==> src/rtl/spi_pkg.sv <==
// Shared types and constants for the SPRAM-to-SPI readout block.
package spi_pkg;

   localparam int WORD_W       = 16;
   localparam int SPRAM_ADDR_W = 14;

   typedef enum logic [2:0] {
      IDLE   = 3'd0,
      FETCH  = 3'd1,
      WAIT   = 3'd2,
      LOAD   = 3'd3,
      SHIFT  = 3'd4,
      FINISH = 3'd5
   } state_t;

endpackage

==> src/rtl/spram_spi_tx_if.sv <==
// Control, SPRAM read-port and SPI pins of spram_spi_tx, grouped as one bundle.
interface spram_spi_tx_if #(
   parameter int ADDR_W = spi_pkg::SPRAM_ADDR_W
);

   logic              start;
   logic [ADDR_W-1:0] word_count;
   logic [ADDR_W-1:0] mem_addr;
   logic              mem_rd;
   logic [15:0]       mem_rdata;
   logic              sck;
   logic              sdo;
   logic              cs_n;
   logic              busy;
   logic              done;

   modport master (
      input  start, word_count, mem_rdata,
      output mem_addr, mem_rd, sck, sdo, cs_n, busy, done
   );

   modport slave (
      output start, word_count, mem_rdata,
      input  mem_addr, mem_rd, sck, sdo, cs_n, busy, done
   );

endinterface

==> src/rtl/sck_gen.sv <==
// Mode-0 SPI clock generator: CLK_DIV cycles low, CLK_DIV cycles high while enabled.
module sck_gen #(
   parameter int CLK_DIV = 2
) (
   input  logic clk,
   input  logic nreset,
   input  logic en,
   output logic sck,
   output logic rise,
   output logic fall
);

   localparam logic [7:0] DIV_LAST = 8'(CLK_DIV - 1);

   logic [7:0] cnt;
   logic       phase_end;

   // Strobes flag the last cycle of a phase, i.e. sck changes on the next edge.
   assign phase_end = en && (cnt == DIV_LAST);
   assign rise      = phase_end && !sck;
   assign fall      = phase_end && sck;

   // NOTE: state registers use non-blocking assignments so every flop samples pre-edge values.
   always_ff @(posedge clk or negedge nreset) begin
      if (!nreset) begin
         cnt <= '0;
         sck <= 1'b0;
      end else if (!en) begin
         cnt <= '0;
         sck <= 1'b0;
      end else if (cnt == DIV_LAST) begin
         cnt <= '0;
         sck <= ~sck;
      end else begin
         cnt <= cnt + 8'd1;
      end
   end

endmodule

==> src/rtl/spram_spi_tx.sv <==
// SPRAM-to-SPI readout: fetches word_count 16-bit words from an external
// SPRAM read port and shifts them out MSB first on a mode-0 SPI link.
module spram_spi_tx
   import spi_pkg::*;
#(
   parameter int CLK_DIV = 2,
   parameter int ADDR_W  = SPRAM_ADDR_W
) (
   input  logic           clk,
   input  logic           nreset,
   spram_spi_tx_if.master bus
);

   localparam logic [7:0] DIV_LAST = 8'(CLK_DIV - 1);
   localparam logic [4:0] BITS     = 5'(WORD_W);

   state_t            state, state_nx;
   logic [1:0]        rst_sync;
   logic              ready;
   logic [ADDR_W-1:0] addr, last_addr;
   logic [WORD_W-1:0] shreg;
   logic [4:0]        bit_cnt;
   logic [7:0]        fin_cnt;
   logic              sdo_q, done_q;
   logic              sck_en, sck_rise, sck_fall;
   logic              accept, zero_req, word_end, fin_end;

   // Reset release is re-timed so no start is acted on around the release edge.
   always_ff @(posedge clk or negedge nreset) begin
      if (!nreset) rst_sync <= 2'b00;
      else         rst_sync <= {rst_sync[0], 1'b1};
   end
   assign ready = rst_sync[1];

   assign accept   = (state == IDLE) && ready && bus.start && (bus.word_count != '0);
   assign zero_req = (state == IDLE) && ready && bus.start && (bus.word_count == '0);
   assign word_end = sck_fall && (bit_cnt == BITS);
   assign fin_end  = (state == FINISH) && (fin_cnt == DIV_LAST);

   sck_gen #(.CLK_DIV(CLK_DIV)) u_sck_gen (
      .clk    (clk),
      .nreset (nreset),
      .en     (sck_en),
      .sck    (bus.sck),
      .rise   (sck_rise),
      .fall   (sck_fall)
   );

   always_ff @(posedge clk or negedge nreset) begin
      if (!nreset) state <= IDLE;
      else         state <= state_nx;
   end

   // NOTE: every output of this block gets a default first, so no path can infer a latch.
   always_comb begin
      state_nx   = state;
      sck_en     = 1'b0;
      bus.mem_rd = 1'b0;
      bus.cs_n   = 1'b0;
      bus.busy   = 1'b1;
      unique case (state)
         IDLE: begin
            bus.cs_n = 1'b1;
            bus.busy = 1'b0;
            if (accept) state_nx = FETCH;
         end
         FETCH: begin
            bus.mem_rd = 1'b1;
            state_nx   = WAIT;
         end
         WAIT:  state_nx = LOAD;
         LOAD:  state_nx = SHIFT;
         SHIFT: begin
            sck_en = 1'b1;
            if (word_end) state_nx = (addr == last_addr) ? FINISH : FETCH;
         end
         FINISH: if (fin_end) state_nx = IDLE;
         default: state_nx = IDLE;
      endcase
   end

   // NOTE: the shift register is plain flops, not a RAM, so it is cleared by reset like the rest.
   always_ff @(posedge clk or negedge nreset) begin
      if (!nreset) begin
         addr      <= '0;
         last_addr <= '0;
         shreg     <= '0;
         bit_cnt   <= '0;
         fin_cnt   <= '0;
         sdo_q     <= 1'b0;
         done_q    <= 1'b0;
      end else begin
         done_q <= zero_req || fin_end;
         case (state)
            IDLE: if (accept) begin
               addr      <= '0;
               last_addr <= bus.word_count - 1'b1;
            end
            LOAD: begin
               shreg   <= bus.mem_rdata;
               sdo_q   <= bus.mem_rdata[WORD_W-1];
               bit_cnt <= '0;
            end
            SHIFT: begin
               fin_cnt <= '0;
               if (sck_rise) bit_cnt <= bit_cnt + 5'd1;
               // sdo moves only on a falling sck, giving a full low phase of setup.
               if (word_end) begin
                  if (addr != last_addr) addr <= addr + 1'b1;
               end else if (sck_fall) begin
                  shreg <= {shreg[WORD_W-2:0], 1'b0};
                  sdo_q <= shreg[WORD_W-2];
               end
            end
            FINISH:  fin_cnt <= fin_cnt + 8'd1;
            default: ;
         endcase
      end
   end

   assign bus.mem_addr = addr;
   assign bus.sdo      = sdo_q;
   assign bus.done     = done_q;

endmodule

==> src/flat_wrapper.sv <==
// flat-port wrapper written by rule: the top's interface ports become plain ports
module spram_spi_tx_flat import spi_pkg::*;
#(
   parameter int CLK_DIV = 2,
   parameter int ADDR_W  = SPRAM_ADDR_W
)
  (clk, nreset, bus_start, bus_word_count, bus_mem_rdata, bus_mem_addr, bus_mem_rd, bus_sck, bus_sdo, bus_cs_n, bus_busy, bus_done);
  spram_spi_tx_if #(.ADDR_W(ADDR_W)) bus_i ();
  input  logic clk;
  input  logic nreset;
  input wire logic [$bits(bus_i.start)-1:0] bus_start;
  input wire logic [$bits(bus_i.word_count)-1:0] bus_word_count;
  input wire logic [$bits(bus_i.mem_rdata)-1:0] bus_mem_rdata;
  output wire logic [$bits(bus_i.mem_addr)-1:0] bus_mem_addr;
  output wire logic [$bits(bus_i.mem_rd)-1:0] bus_mem_rd;
  output wire logic [$bits(bus_i.sck)-1:0] bus_sck;
  output wire logic [$bits(bus_i.sdo)-1:0] bus_sdo;
  output wire logic [$bits(bus_i.cs_n)-1:0] bus_cs_n;
  output wire logic [$bits(bus_i.busy)-1:0] bus_busy;
  output wire logic [$bits(bus_i.done)-1:0] bus_done;
  assign bus_i.start = bus_start;
  assign bus_i.word_count = bus_word_count;
  assign bus_i.mem_rdata = bus_mem_rdata;
  assign bus_mem_addr = bus_i.mem_addr;
  assign bus_mem_rd = bus_i.mem_rd;
  assign bus_sck = bus_i.sck;
  assign bus_sdo = bus_i.sdo;
  assign bus_cs_n = bus_i.cs_n;
  assign bus_busy = bus_i.busy;
  assign bus_done = bus_i.done;
  spram_spi_tx #(.CLK_DIV(CLK_DIV), .ADDR_W(ADDR_W)) u_core (.clk(clk), .nreset(nreset), .bus(bus_i));
endmodule
==> config.mk <==
export PLATFORM = asap7
export DESIGN_NAME = spram_spi_tx_flat
export DESIGN_NICKNAME = d
export VERILOG_FILES = /design/src/rtl/spi_pkg.sv /design/src/rtl/spram_spi_tx_if.sv /design/src/rtl/sck_gen.sv /design/src/rtl/spram_spi_tx.sv /design/src/flat_wrapper.sv
export SDC_FILE = /design/constraint.sdc
export NUM_CORES = 1
export LEC_CHECK = 0
export BUFFER_PORTS_ARGS = -buffer_cell BUFx2_ASAP7_75t_R
export CAP_MARGIN = 5
export CORE_MARGIN = 1.2
export CORE_UTILIZATION = 55
export CORNER = TC
export CTS_CLUSTER_SIZE = 24
export DETAILED_ROUTE_END_ITERATION = 16
export GPL_ROUTABILITY_DRIVEN = 1
export PLACE_DENSITY_LB_ADDON = 0.12
export SYNTH_ARGS = -nofsm -noshare
export SYNTH_HDL_FRONTEND = slang
export SYNTH_SLANG_ARGS = --single-unit
==> constraint.sdc <==
# times in ps, capacitances in fF
create_clock -name clk -period 830 [get_ports clk]
set_input_delay 0 -clock clk [delete_from_list [all_inputs] [get_ports clk]]
set_output_delay 0 -clock clk [all_outputs]
set_load 1 [all_outputs]
==> Yosys cells after proc, flatten, opt, wreduce, memory -nomap -nowiden <==
Index checks and enable logic that the tools add are counted.
{ "classes": {"n_bitwise": 1, "addsub": 5, "n_mux": 26, "reduce_logical": 22, "eq_ne": 18} }
{ "ops": {"columns": ["op", "n"], "rows": [
  ["2-to-1 mux 14 bit", 3],
  ["2-to-1 mux 15 bit", 2],
  ["one-hot mux 15 bit (2 select lines)", 1],
  ["one-hot mux 14 bit (2 select lines)", 1],
  ["one-hot mux 3 bit (6 select lines)", 1],
  ["adder 8 x 1 -> 8 bit (second input constant)", 2],
  ["equality test 8 x 1 -> 1 bit (second input constant)", 2],
  ["2-to-1 mux 8 bit", 2],
  ["one-hot mux 8 bit (2 select lines)", 1],
  ["adder 14 x 1 -> 14 bit (second input constant)", 1],
  ["equality test 14 bit", 1],
  ["zero test 14 bit", 1],
  ["inequality test 14 bit", 1],
  ["inequality test 2 x 1 -> 1 bit (second input constant)", 7],
  ["nonzero test 14 bit", 1],
  ["subtractor 14 x 1 -> 14 bit (second input constant)", 1],
  ["2-to-1 mux 3 bit", 4],
  ["one-hot mux 5 bit (2 select lines)", 1],
  ["logical AND 1 bit", 9],
  ["2-to-1 mux 1 bit", 8],
  ["equality test 3 x 2 -> 1 bit (second input constant)", 2],
  ["equality test 3 bit (second input constant)", 2],
  ["AND reduction 3 bit", 2],
  ["nonzero test 2 bit", 3],
  ["other kinds (12)", 13]
]} }
{ "word_totals": {"in_bits": 33, "out_inout_bits": 20, "wordCells": 83, "ff_bits": 72} }

==> Longest topological paths before layout <==
{ "logic_depth": {"ltp_word": 7, "depth_mapped": 9, "ltp_nobuf": 6} }

==> By module <==
From an unflattened synthesis, not the netlist that was laid out.
{ "unflattened": {"hier_cells": 455, "area_unflattened_um2": 66.120} }
{ "modules_own_cells": {"columns": ["mod", "instances", "cells_per_inst", "area_per_inst_um2"], "rows": [
  ["spram_spi_tx", 1, 406, 58.903],
  ["sck_gen", 1, 49, 7.217]
]} }

==> Least setup slack after synthesis <==
Ideal clock, no wire load.
{ "synth_timing": {"path_kind": "register to register", "startpoint": "register u_core.state[2]", "endpoint": "register u_core.bit_cnt[4]", "path_stages_with_launch": 8, "setup_ps": 18.8, "setup_slack_ps": 519.2, "arrival_ps": 292.1, "n_path_buf": 1, "cell_sequence": "DFFASRHQNx1 > INVx1 > OR3x1 > BUFx2 > OA21x2 > OR5x1 > XNOR2x2 > AND2x2"} }
{ "synth_between": {"elab_chain_cells": 6, "elab_cells_between_ends": 9, "classes_between": "3 x eq/ne; 2 x mux; 4 x reduce/logical"} }
{ "synth_lines": {"columns": ["item", "line_no", "source"], "rows": [
  ["start, declared", "spram_spi_tx.sv:17", "state_t state, state_nx;"],
  ["start signal, assigned", "spram_spi_tx.sv:51", "else state <= state_nx;"],
  ["equality test 3 bit", "spram_spi_tx.sv:61, spram_spi_tx.sv:94", null],
  ["2-to-1 mux 1 bit", "spram_spi_tx.sv:61", "unique case (state)"],
  ["logical AND 1 bit", "sck_gen.sv:19", "assign phase_end = en && (cnt == DIV_LAST);"],
  ["logical AND 1 bit", "sck_gen.sv:20", "assign rise = phase_end && !sck;"],
  ["inequality test 2 x 1 -> 1 bit (no source line)", null, null],
  ["AND reduction 2 bit (no source line)", null, null],
  ["end signal, assigned", "spram_spi_tx.sv:106", "if (sck_rise) bit_cnt <= bit_cnt + 5'd1;"],
  ["end, declared", "spram_spi_tx.sv:22", "logic [4:0] bit_cnt;"]
]} }
Several ways; a longest one is shown, not always the timed one.
A chain may end at the register's enable or synchronous reset.

==> Worst setup path in the final report <==
{ "layout_timing": {"startpoint": "register u_core.state[2]", "endpoint": "register u_core.shreg[5]"} }
{ "layout_between": {"elab_chain_cells": 7, "elab_cells_between_ends": 11, "classes_between": "4 x eq/ne; 2 x mux; 5 x reduce/logical"} }
{ "layout_lines": {"columns": ["item", "line_no", "source"], "rows": [
  ["equality test 3 bit", "spram_spi_tx.sv:61, spram_spi_tx.sv:94", null],
  ["2-to-1 mux 1 bit", "spram_spi_tx.sv:61", null],
  ["logical AND 1 bit", "sck_gen.sv:19", null],
  ["logical AND 1 bit", "sck_gen.sv:21", "assign fall = phase_end && sck;"],
  ["logical AND 1 bit", "spram_spi_tx.sv:37", "assign word_end = sck_fall && (bit_cnt == BITS);"],
  ["inequality test 2 bit (no source line)", null, null],
  ["AND reduction 3 bit (no source line)", null, null],
  ["end signal, assigned", "spram_spi_tx.sv:100", "shreg <= bus.mem_rdata;"],
  ["end signal, assigned", "spram_spi_tx.sv:111", "shreg <= {shreg[WORD_W-2:0], 1'b0};"],
  ["end, declared", "spram_spi_tx.sv:21", "logic [WORD_W-1:0] shreg;"]
]} }
Several ways; a longest one is shown, not always the timed one.

==> flow_metrics.tcl <==
set metrics [dict create \
    outcome "completed" \
    insertedDiodeCount 0 \
    synth_top_area_cell "DFFASRHQNx1_ASAP7_75t_R" \
    clock_tree_from_tritoncts "built" \
    worstMarginPinSlew_ps 258.7 \
    die-area_um2 165.8 \
    clock_path_buffers 2 \
    drtIter0Drc 154 \
    cts-resized-gates 0 \
    clock_insertion_delay_at_the_later_pin_of_the_skew_report_ps 65 \
    netlist.area_leader.share 0.4522 \
    synth_area_um2 60.36 \
    max_freq_ghz 2.151 \
    worst_slack_ps 365.2 \
    route.vias.total 4538 \
    timing_worst_setup_path_type "reg2reg" \
    p_seq_frac 0.459 \
    postSynthRegisterBits 72 \
    peak_fanout_along_the_critical_path 48 \
    setup.worst_path.start_class "register" \
    worstPathCellList "INVx1, NAND2x1, BUFx3, OR4x1, NAND2x1, NOR2x1, AO21x1" \
    post_route_setup_tns_ps 0 \
    yosysMostFrequentCell "DFFASRHQNx1_ASAP7_75t_R" \
    p_sw_frac 0.3036 \
    setup_viol_count_final 0 \
    grt_util_all_layers 0.08643 \
    rr_endpoint "u_core.shreg[5]" \
    reg2reg_setup_slack_ps 365 \
    wire_length_of_the_first_global_routing_pass_mm 1.885 \
    synth_cells 415 \
    slowest_stage "NAND2x1_ASAP7_75t_R" \
    ys_dominant_reg_cell "DFFASRHQNx1_ASAP7_75t_R" \
    ys.warnings.count 1 \
    crit_path_frequent_cell "NAND2x1_ASAP7_75t_R" \
    final_routed_wire_length_divided_by_cell_count_um 1.647 \
    path_clk_slew_ps 39 \
    place.detailed.hpwl_um 771.3 \
    power.total_mw 0.1457 \
    worstReg2RegStart "u_core.state[2]" \
    timing.critical_path.to_type "register" \
    flow.area_growth_from_synthesis_pct 25.73 \
    synth-compound-area-share 0.1836 \
    initial_utilization 0.5645 \
    synth_xor_xnor_area_share 0.07174 \
    dpl_cell_area_um2 67.72 \
    cp.arrival_ps 527 \
    grt-ovfl-total 0 \
    irDropWorstVdd_mv 1.014 \
    rsz0062_at_grt "false" \
    drc_errors 0 \
    timing_max_transition_violations_final 0 \
    clock_sink_count 72 \
    numPortBuffers 52 \
    cellInternalPower_mw 0.1014 \
    place_ws_ps 380.3 \
    seq_area_frac_synth 0.4522 \
    pin_count_of_the_biggest_net_entering_global_routing 73 \
    first_global_vias 4187 \
    hold_class "in2async" \
    drt_first_pass_iters 4 \
    routed_wl_mm 1.158 \
    maxCapViolCount 0 \
    synth_comb_area_leader "simple AND/OR/NAND/NOR gates" \
    die_h_um 12.88 \
    synth_adder_area_share 0 \
    finalInstanceArea_um2 75.89 \
    r2r_cells 7 \
    ant_nets 0 \
    cp.required_ps 893 \
    worst_clock_skew_ps 6.756 \
    timing.final.crit_period_ps 464.8 \
    proportion_of_layout_cells_with_a_drive_suffix_above_1 0.3636 \
    p_per_cell_area_mw_per_mm2 1919 \
    power.share.combinational 0.108 \
    cts_max_level 3 \
    top_level_ports 53 \
    clock-root-buffer "BUFx2_ASAP7_75t_R" \
    final_hold_viol_count 0 \
    power.net_switching_mw 0.04422 \
    final_nets 655 \
    synth_simple_gate_area_share 0.2316 \
    core-area_um2 106.9 \
    max_stage_delay_ps 118 \
    place.gp.congestion 0.5426 \
    detail_route.vias_per_cell 6.455 \
    leakagePower_nw 63.67 \
    synth.distinct_cells 32 \
    min_period_over_period 0.5600 \
    fp-row-count 38 \
    clock_power_share 0.433 \
    cts_inserted_buffers 9 \
    yosys-top-cells-count "DFFASRHQNx1_ASAP7_75t_R (72), AO21x1_ASAP7_75t_R (46), INVx1_ASAP7_75t_R (38)" \
    relSlewSlack 0.1917 \
    yosys-top-cells-area "DFFASRHQNx1_ASAP7_75t_R (45%), AO21x1_ASAP7_75t_R (6.7%), NOR2x1_ASAP7_75t_R (5.4%)" \
    dieWidth_um 12.88 \
    post_synth.cell_area_avg_um2 0.1454 \
    ys_async_sr_fraction 1.000 \
]
## layout by cell type (no fill, tap or decap), types with 3 or more instances in the layout
| master | synthesis | final |
|---|---|---|
| AND2x2_ASAP7_75t_R | 17 | 17 |
| NOR2x1_ASAP7_75t_R | 37 | 37 |
| OA21x2_ASAP7_75t_R | 10 | 10 |
| OAI21x1_ASAP7_75t_R | 19 | 19 |
| TIEHIx1_ASAP7_75t_R | 1 | 73 |
| OR4x1_ASAP7_75t_R | 10 | 10 |
| OR3x1_ASAP7_75t_R | 17 | 17 |
| AND4x1_ASAP7_75t_R | 5 | 5 |
| AO31x2_ASAP7_75t_R | 3 | 3 |
| AO21x1_ASAP7_75t_R | 46 | 46 |
| AND3x1_ASAP7_75t_R | 25 | 25 |
| INVx3_ASAP7_75t_R | 0 | 4 |
| XOR2x2_ASAP7_75t_R | 17 | 17 |
| OR2x2_ASAP7_75t_R | 5 | 5 |
| OR5x1_ASAP7_75t_R | 6 | 6 |
| NAND2x1_ASAP7_75t_R | 23 | 23 |
| AO32x1_ASAP7_75t_R | 9 | 9 |
| AND5x1_ASAP7_75t_R | 5 | 5 |
| XNOR2x2_ASAP7_75t_R | 10 | 10 |
| INVx1_ASAP7_75t_R | 38 | 38 |
| AOI21x1_ASAP7_75t_R | 11 | 11 |
| BUFx2_ASAP7_75t_R | 15 | 152 |
| DFFASRHQNx1_ASAP7_75t_R | 72 | 72 |
## stage by stage
step / hold slack [ps] / utilization / instances
2_1_floorplan: -21.16 / - / 487
3_3_place_gp: 22.30 / 0.6334 / 596
3_5_place_dp: 22.84 / 0.6334 / 596
4_1_cts: 0.2332 / 0.7049 / 696
5_1_grt: 3.612 / 0.7097 / 703
6_report: 7.272 / 0.7097 / 703
## power by group through the flow
stage               logic (mW)  clock network [mW]  registers, mW
floorplan              0.00400                   0         0.0694
global route            0.0167              0.0672         0.0668
finish                  0.0157              0.0630         0.0669
global placement       0.00948                   0         0.0694
detailed placement     0.00952                   0         0.0694
CTS                     0.0149              0.0637         0.0669
## state kept, by name (all words and copies together), names as in the netlist
register / count
u_core.shreg: 15
u_core.bus.mem_addr: 14
u_core.last_addr: 14
u_core.fin_cnt: 8
u_core.u_sck_gen.cnt: 8
u_core.bit_cnt: 5
u_core.state: 3
u_core.rst_sync: 2
u_core.bus.done: 1
u_core.bus.sdo: 1
u_core.u_sck_gen.sck: 1
## worst max-delay path, delay by kind of cell (launching register included)
kind | cells | cell delay, ps
flip-flops | 1 | 87
AND/OR/NAND/NOR | 4 | 229
buffers and inverters | 2 | 108
AO/OA/AOI/OAI | 1 | 31
## layout make-up
class	count	area [um^2]
fillers	532	31.04
multi-input cells	283	29.39
flip-flops and latches	72	27.29
repair buffers	145	10.60
tie cells	73	3.193
well taps	76	2.216
inverters	38	1.662
clock buffers	12	1.239
clock inverters	4	0.2916
## what timing repair did
| action | in CTS | in global routing |
|---|---|---|
| setup endpoints to repair | 0 | 0 |
| setup buffers | 0 | 0 |
| endpoints found under the hold margin | 103 | 13 |
| hold buffers | 84 | 7 |
## cell families after synthesis
logic type | count (synthesis)
DFF | 72
xor gates and xnor gates | 27
AOI/OAI and AO/OA | 104
buffers and inverters | 59
other | 1
and+or+nand+nor | 152
## per-layer routing
layer,wire length [um],part of all wire,GRT usage,vias to the layer above
M7,0,0,0,-
M1,-,-,-,1767
M2,405,0.35,0.1946,2462
M4,117,0.10,0.02792,45
M5,28,0.024,0.02282,0
M6,0,0,0,0
M3,607,0.52,0.1774,264
## how the worst max path moves through the flow
stage,from,end,slack (ps),depth (start not counted)
2_1_floorplan,u_core.state[2],u_core.bit_cnt[4],519,7
3_3_place_gp,u_core.state[2],u_core.shreg[2],389,7
3_5_place_dp,u_core.state[1],u_core.bus.mem_addr[13],380,7
4_1_cts,u_core.state[1],u_core.bus.mem_addr[13],370,7
5_1_grt,u_core.state[2],u_core.shreg[5],350,7
6_report,u_core.state[2],u_core.shreg[5],365,7
Note: power is estimated with default switching activity, not from simulation.
